## src/rtl/fmul_pipe.sv

```systemverilog
// fmul_pipe -- pipelined IEEE-754 single-precision multiplier
//
// Latency is NSTAGE cycles (1..4) and throughput is one op per cycle.
// Every stage moves on a single shared advance signal, so a stalled
// consumer freezes the whole pipe and back-pressures the producer.
// Denormal operands are flushed to zero. NaN is treated as infinity.
//
// Build option:
//   FMUL_RNE_EN  defined   -> round to nearest-even (guard + sticky)
//                undefined -> truncate to 23 mantissa bits
//
// Parameters:
//   NSTAGE     pipeline depth in cycles, 1..4
//   TAGW       sideband tag width
// Ports:
//   clk        clock, rising edge
//   rstn       synchronous active-low reset
//   x1, x2     operands
//   in_tag     tag carried with the operands
//   in_valid   operands valid
//   in_ready   operands accepted this cycle (equals advance)
//   y          product
//   out_tag    tag of the op on y
//   ovf, unf   exponent overflow / underflow for the op on y
//   out_valid  y/out_tag/ovf/unf valid
//   out_ready  consumer accepts the result
module fmul_pipe #(
    parameter int NSTAGE = 3,
    parameter int TAGW   = 4
) (
    input  logic            clk,
    input  logic            rstn,
    input  logic [31:0]     x1,
    input  logic [31:0]     x2,
    input  logic [TAGW-1:0] in_tag,
    input  logic            in_valid,
    output logic            in_ready,
    output logic [31:0]     y,
    output logic [TAGW-1:0] out_tag,
    output logic            ovf,
    output logic            unf,
    output logic            out_valid,
    input  logic            out_ready
);

    // First stage: classified operands plus two 24x12 partial products.
    typedef struct packed {
        logic            valid;
        logic [TAGW-1:0] tag;
        logic            sign;
        logic            zero;
        logic            inf;
        logic [9:0]      exp;     // e1+e2-127, two's complement
        logic [35:0]     pp_hi;   // sig1 * sig2[23:12]
        logic [35:0]     pp_lo;   // sig1 * sig2[11:0]
    } mid_t;

    // Final result, as presented on the outputs.
    typedef struct packed {
        logic            valid;
        logic [TAGW-1:0] tag;
        logic [31:0]     y;
        logic            ovf;
        logic            unf;
    } res_t;

    logic advance;
    res_t out_q;

    assign advance  = ~out_q.valid | out_ready;
    assign in_ready = advance;

    function automatic mid_t decode(input logic            v,
                                    input logic [TAGW-1:0] t,
                                    input logic [31:0]     a,
                                    input logic [31:0]     b);
        mid_t        m;
        logic [23:0] sa;
        logic [23:0] sb;
        sa      = {1'b1, a[22:0]};
        sb      = {1'b1, b[22:0]};
        m.valid = v;
        m.tag   = t;
        m.sign  = a[31] ^ b[31];
        m.zero  = (a[30:23] == 8'h00) || (b[30:23] == 8'h00);
        m.inf   = (a[30:23] == 8'hFF) || (b[30:23] == 8'hFF);
        m.exp   = {2'b00, a[30:23]} + {2'b00, b[30:23]} - 10'd127;
        m.pp_hi = {12'b0, sa} * {24'b0, sb[23:12]};
        m.pp_lo = {12'b0, sa} * {24'b0, sb[11:0]};
        return m;
    endfunction

    function automatic res_t pack(input mid_t m);
        res_t        r;
        logic [47:0] prod;
        logic [22:0] mant;
        logic [9:0]  e;
`ifdef FMUL_RNE_EN
        logic        guard;
        logic        sticky;
        logic        carry;
`endif
        prod = {m.pp_hi, 12'b0} + {12'b0, m.pp_lo};
        if (prod[47]) begin
            mant = prod[46:24];
            e    = m.exp + 10'd1;
`ifdef FMUL_RNE_EN
            guard  = prod[23];
            sticky = |prod[22:0];
`endif
        end else begin
            mant = prod[45:23];
            e    = m.exp;
`ifdef FMUL_RNE_EN
            guard  = prod[22];
            sticky = |prod[21:0];
`endif
        end
`ifdef FMUL_RNE_EN
        // A carry out of the mantissa means the significand reached 2.0;
        // the wrapped mantissa of zero is then correct for 1.0 * 2^(e+1).
        {carry, mant} = {1'b0, mant} + {23'b0, guard & (sticky | mant[0])};
        if (carry) begin
            e = e + 10'd1;
        end
`endif
        r.valid = m.valid;
        r.tag   = m.tag;
        r.ovf   = 1'b0;
        r.unf   = 1'b0;
        if (m.zero) begin
            r.y = {m.sign, 31'b0};
        end else if (m.inf) begin
            r.y = {m.sign, 8'hFF, 23'b0};
        end else if ($signed(e) >= 10'sd255) begin
            r.y   = {m.sign, 8'hFF, 23'b0};
            r.ovf = 1'b1;
        end else if ($signed(e) <= 10'sd0) begin
            r.y   = {m.sign, 31'b0};
            r.unf = 1'b1;
        end else begin
            r.y = {m.sign, e[7:0], mant};
        end
        return r;
    endfunction

    generate
        if (NSTAGE == 1) begin : g_one
            always_ff @(posedge clk) begin
                if (!rstn) begin
                    out_q <= '0;
                end else if (advance) begin
                    out_q <= pack(decode(in_valid, in_tag, x1, x2));
                end
            end
        end else begin : g_multi
            mid_t mid_q;
            res_t res_q [NSTAGE-1];

            // Stage 1 holds partial products; stage 2 sums, normalises and
            // packs; any further stages only add delay.
            always_ff @(posedge clk) begin
                if (!rstn) begin
                    mid_q <= '0;
                    for (int i = 0; i < NSTAGE - 1; i++) begin
                        res_q[i] <= '0;
                    end
                end else if (advance) begin
                    mid_q    <= decode(in_valid, in_tag, x1, x2);
                    res_q[0] <= pack(mid_q);
                    for (int i = 1; i < NSTAGE - 1; i++) begin
                        res_q[i] <= res_q[i-1];
                    end
                end
            end

            assign out_q = res_q[NSTAGE-2];
        end
    endgenerate

    assign y         = out_q.y;
    assign out_tag   = out_q.tag;
    assign ovf       = out_q.ovf;
    assign unf       = out_q.unf;
    assign out_valid = out_q.valid;

endmodule
```

## config.mk

```make
export PLATFORM = asap7
export DESIGN_NAME = fmul_pipe
export DESIGN_NICKNAME = d
export VERILOG_FILES = /design/src/rtl/fmul_pipe.sv
export SDC_FILE = /design/constraint.sdc
export NUM_CORES = 2
export LEC_CHECK = 0
export BUFFER_PORTS_ARGS = -buffer_cell BUFx2_ASAP7_75t_R
export CELL_PAD_IN_SITES_DETAIL_PLACEMENT = 1
export CELL_PAD_IN_SITES_GLOBAL_PLACEMENT = 1
export CORE_MARGIN = 1
export CORE_UTILIZATION = 50
export CORNER = TC
export DETAILED_ROUTE_END_ITERATION = 6
export PLACE_DENSITY_LB_ADDON = 0.1
export SLEW_MARGIN = 20
export SYNTH_ARGS = -nofsm -noshare
export SYNTH_HDL_FRONTEND = slang
export SYNTH_SLANG_ARGS = --single-unit
export TNS_END_PERCENT = 20
```

## constraint.sdc

```tcl
# times in ps, capacitances in fF
create_clock -name clk -period 1139 [get_ports clk]
set_input_delay 56.95 -clock clk [delete_from_list [all_inputs] [get_ports clk]]
set_output_delay 56.95 -clock clk [all_outputs]
set_load 5 [all_outputs]
```

==> results <==
- The run finished with clean final reports.
- The number of remaining DRC errors is 0.
- The post-route minimum period is 918 ps.
- The number of iterations in the first detailed-routing pass is 4.
- The HPWL after detailed placement is 6320 um.
- The critical path in this run is classified as input port to flop.
- The number of resized instances in the post-cts repair step is 0.
- In this run the static leakage power is about 270 nW.
- The kind of cell with the highest combined delay along the critical path is adder cells.
- Using the TritonRoute via totals, the vias-per-cell ratio works out to 7.13.
- Setup repair after global routing left no endpoint under its margin.
- The H-tree depth is 4.
- The required time of the critical path is about 1200 ps.
- The number of endpoints with negative hold slack in the final report was 0.
- The critical path crosses 23 cells after its start point.
- Counting the fill cells in the layout gives 5,187.
- The largest total area in the synthesized netlist belongs to FAx1_ASAP7_75t_R.
- The core outline area is approximately 720 sq um.
- The number of buffers inserted during clock tree synthesis is 17.
- The tightest min-delay check is of the input port to flop type.
- After synthesis the netlist holds a flip-flop and latch count of 156.
- The power share of the combinational group is between 80% and 90%.
- Derived from the worst setup path, the maximum achievable clock frequency is ~1100 MHz.
- The flip-flop and latch area is 45.5 sq um.
- Across the VDD grid, the largest voltage drop is between 3 and 4 mV.
- The sequential cell fraction of total power is slightly above 10%.
- The switching share of total power is 45.5%.
- Sequential elements use 12.6% of the synthesized area.
- The largest fanout on the critical path is 31.
- The worst-case headroom to the max-slew limit is about a third.
- The total overflow left after global routing is 0.
- In the final timing run, aggregate negative setup slack is 0 ps.
- Walking the worst path, the cells encountered are BUFx2 > NAND2x1 > FAx1 > FAx1 > INVx1 > FAx1 > INVx1 > FAx1 > INVx1 > FAx1 > OR2x2 > MAJx2 > MAJx2 > AO21x1 > OA211x2 > OA22x2 > OAI21x1 > AO31x2 > NAND2x1 > OA211x2 > MAJx2 > OA211x2 > AO221x1.
- Along the worst hold path, the cell count comes to 2.
- In this run, the number of DRC markers left after iteration 0 of detailed routing was between 500 and 600.
- The gate count of the mapped netlist is between 3,000 and 4,000.
- The die area is just over 800 sq um.
- The depth of the most critical reg-to-reg path is 13.
- STA puts the critical path data arrival time at approximately 980 ps.
- The number of synthesis warnings is 1.
- The area growth from synthesis to layout is 2.82%.
- By area the synthesized netlist is led by FAx1_ASAP7_75t_R 24%, DFFHQNx1_ASAP7_75t_R 13%, AND2x2_ASAP7_75t_R 12%.
- The clock latency on the worst-skew pair is between 80 and 90 ps.
- The effective utilization at floorplan is 50.2%.
- The worst hold path begins at in_tag[3].
- The number of buffers added for setup after CTS is 0.
- The share of synthesized area in the top cell type comes to 24.5%.
- Cell internal power was estimated by the tool at between 0.0015 and 0.002 W.
- Between clock sinks in the finished design, the worst skew comes to 5.99 ps.
- The final layout contains routed wiring with a total length of 8090 um.
- The clock network is responsible for 6.3% of the overall power.
- The height of the die is 28.8 um.
- The via count of the first global-routing pass is 24,898.
- At the end of routability-driven placement, the weighted congestion stood at 0.592.
- The max-slew violation count was 0.
- Summed over all nets, wire length on M3 after detailed routing comes to approximately 4300 um.
- The final layout contains 3,654 nets.
- Max-cap violations in this run came to 0.
- The sort of element at the start of the critical path is an input port.
- The post-detailed-route count of antenna-violating nets is 0.
- Dividing the detail-routed wire length by the instance count gives ~2.4 um.
- The largest incremental delay on the critical path is 119 ps.
- The worst reg2reg path endpoint is g_multi.res_q[0][17].
- In this run the register-to-register setup slack is between 400 and 500 ps.
- The longest clock path from root to sink contains 2 buffers.
- The power density over the cells is around 8500 nW/um^2.
- CTS placed an instance of BUFx8_ASAP7_75t_R at the clock tree root.
- During placement, the flow inserted port buffers numbering 111.
- Global routing used between 10% and 20% of the available tracks.
- The fraction of layout cells with a size suffix above 1 is 38.1%.
- TritonCTS built the clock tree.
- STA classifies the critical path endpoint as a flop.
- The slew at the pin closest to its max-slew limit is ~220 ps.
- The final critical-path share of the clock period is approximately four fifths.
- In this run the top signal layer used is M5.
- The setup violation total in the final timing report is 0.
- The total power draw is 0.00314 W.
- The critical register-to-register path startpoint is g_multi.mid_q[35].
- The count of inserted antenna diode cells is 0.
- The net switching power is 0.00143 W.
- The count of hold-fix buffers inserted at cts is 0.
- The horizontal extent of the die is ~29 um.
- The maximum number of pins on one net before global-route repair is 134.
- The global-route wire length before repair is 12,900 um.
- The synthesized area per cell is 0.112 sq um.
- The number of buffers and inverters on the critical path is 4.
- The CTS clock-pin slew for the worst setup and hold paths is 14 ps.
- The synthesized netlist net count is 3,711.
- The cell with the largest stage delay on the worst path is FAx1_ASAP7_75t_R.
- The area of the mapped netlist is 360 sq um.
- 112 I/O pins were placed.
- The area of the multi-input gates is 266 sq um.
- The destination of the worst hold path is g_multi.mid_q[88].
- The row count is 99.
- The most frequent cell on the critical path is FAx1_ASAP7_75t_R.
- Wire segments on M4 add up to 577 um in the final route.
- The number of clock sinks is 156.
- The M2 wire length is 3070 um.
- The count of unique library cells instantiated by Yosys is between 40 and 50.
- The detailed router placed 24,336 vias in this run.
[how the worst max path moves through the flow]
stage	startpoint	endpoint
4_1_cts	x2[22]	g_multi.mid_q[70]
2_1_floorplan	x1[1]	g_multi.mid_q[69]
5_1_grt	x2[22]	g_multi.mid_q[70]
3_3_place_gp	x2[22]	g_multi.mid_q[70]
3_5_place_dp	x2[22]	g_multi.mid_q[70]
6_report	x2[22]	g_multi.mid_q[70]
[power by group through the flow]
stage	registers [W]	logic, W	clock network (W)
6_report	0.000319	0.00262	0.000196
5_1_grt	0.000322	0.00275	0.000204
3_3_place_gp	0.000323	0.00260	0
3_5_place_dp	0.000324	0.00263	0
2_1_floorplan	0.000312	0.00237	0
4_1_cts	0.000319	0.00264	0.000199
[state kept, by name, summed over array words and instances, names as in the netlist]
name / count
g_multi.mid_q: 78
g_multi.res_q: 78
[layout make-up]
type	count	share of cell area, %
Multi-Input combinational cell	2082	71.9
Sequential cell	156	12.3
Inverter	773	9.15
Timing Repair Buffer	121	2.46
Tap cell	248	1.96
Clock buffer	19	1.51
Clock inverter	13	0.741
[cell usage in the layout (no fill, tap or decap), types with 14 or more instances in the layout]
master	instances
AND4x1_ASAP7_75t_R	14
NOR2x1_ASAP7_75t_R	53
OR2x2_ASAP7_75t_R	60
OA211x2_ASAP7_75t_R	100
FAx1_ASAP7_75t_R	431
NAND2x1_ASAP7_75t_R	229
OR3x1_ASAP7_75t_R	36
AOI21x1_ASAP7_75t_R	16
OA21x2_ASAP7_75t_R	49
XNOR2x2_ASAP7_75t_R	139
BUFx16f_ASAP7_75t_R	16
AO21x1_ASAP7_75t_R	68
INVx1_ASAP7_75t_R	772
OAI22x1_ASAP7_75t_R	33
BUFx2_ASAP7_75t_R	112
XOR2x2_ASAP7_75t_R	87
AO32x1_ASAP7_75t_R	32
OR4x1_ASAP7_75t_R	14
DFFHQNx1_ASAP7_75t_R	156
OAI21x1_ASAP7_75t_R	25
AND3x1_ASAP7_75t_R	33
AND2x2_ASAP7_75t_R	512
MAJx2_ASAP7_75t_R	77
[cell families after synthesis]
logic type	share of synthesized area (%)
DFF	12.6
buffers and inverters	13.4
adders and majority gates	27.3
AOI/OAI and AO/OA	12.6
xor gates and xnor gates	10.2
and+or+nand+nor	23.8
[Yosys cell counts]
library cell          instances
AND2x2_ASAP7_75t_R          512
AND3x1_ASAP7_75t_R           33
AND3x2_ASAP7_75t_R            1
AND4x1_ASAP7_75t_R           14
AND5x1_ASAP7_75t_R            3
AO211x2_ASAP7_75t_R           4
AO21x1_ASAP7_75t_R           68
AO221x1_ASAP7_75t_R          11
AO222x2_ASAP7_75t_R           1
AO22x1_ASAP7_75t_R            8
AO31x2_ASAP7_75t_R            4
AO32x1_ASAP7_75t_R           32
AO33x2_ASAP7_75t_R            1
AOI211x1_ASAP7_75t_R          6
AOI21x1_ASAP7_75t_R          16
AOI22x1_ASAP7_75t_R           2
BUFx2_ASAP7_75t_R           194
BUFx3_ASAP7_75t_R             1
BUFx6f_ASAP7_75t_R            2
DFFHQNx1_ASAP7_75t_R        156
FAx1_ASAP7_75t_R            431
INVx1_ASAP7_75t_R           773
MAJx2_ASAP7_75t_R            77
NAND2x1_ASAP7_75t_R         229
NAND3x1_ASAP7_75t_R           2
NOR2x1_ASAP7_75t_R           53
NOR3x1_ASAP7_75t_R            4
OA211x2_ASAP7_75t_R         100
OA21x2_ASAP7_75t_R           49
OA222x2_ASAP7_75t_R           2
OA22x2_ASAP7_75t_R           10
OA31x2_ASAP7_75t_R            6
OAI21x1_ASAP7_75t_R          25
OAI22x1_ASAP7_75t_R          33
OR2x2_ASAP7_75t_R            60
OR3x1_ASAP7_75t_R            36
OR4x1_ASAP7_75t_R            14
OR5x1_ASAP7_75t_R             6
XNOR2x1_ASAP7_75t_R           3
XNOR2x2_ASAP7_75t_R         139
XOR2x2_ASAP7_75t_R           87
[routing by layer]
layer  up-vias  GRT usage [%]
M1        8573              -
M4         108           1.38
M3        1128           26.6
M5           0           1.73
M7           -              0
M2       14527           28.0
M6           0              0
[stage by stage]
step | setup WS, ps | hold slack, ps | utilization, % | cells | area (sq um)
floorplan | 213 | 52.7 | - | 3208 | 360
global placement | 176 | 54.5 | 50.5 | 3380 | 361
detailed placement | 153 | 54.4 | 50.5 | 3380 | 361
CTS | 230 | 5.71 | 51.6 | 3412 | 370
global route | 193 | 5.73 | 51.6 | 3412 | 370
finish | 221 | 10.3 | 51.6 | 3412 | 370
(Power assumes the default switching activity.)
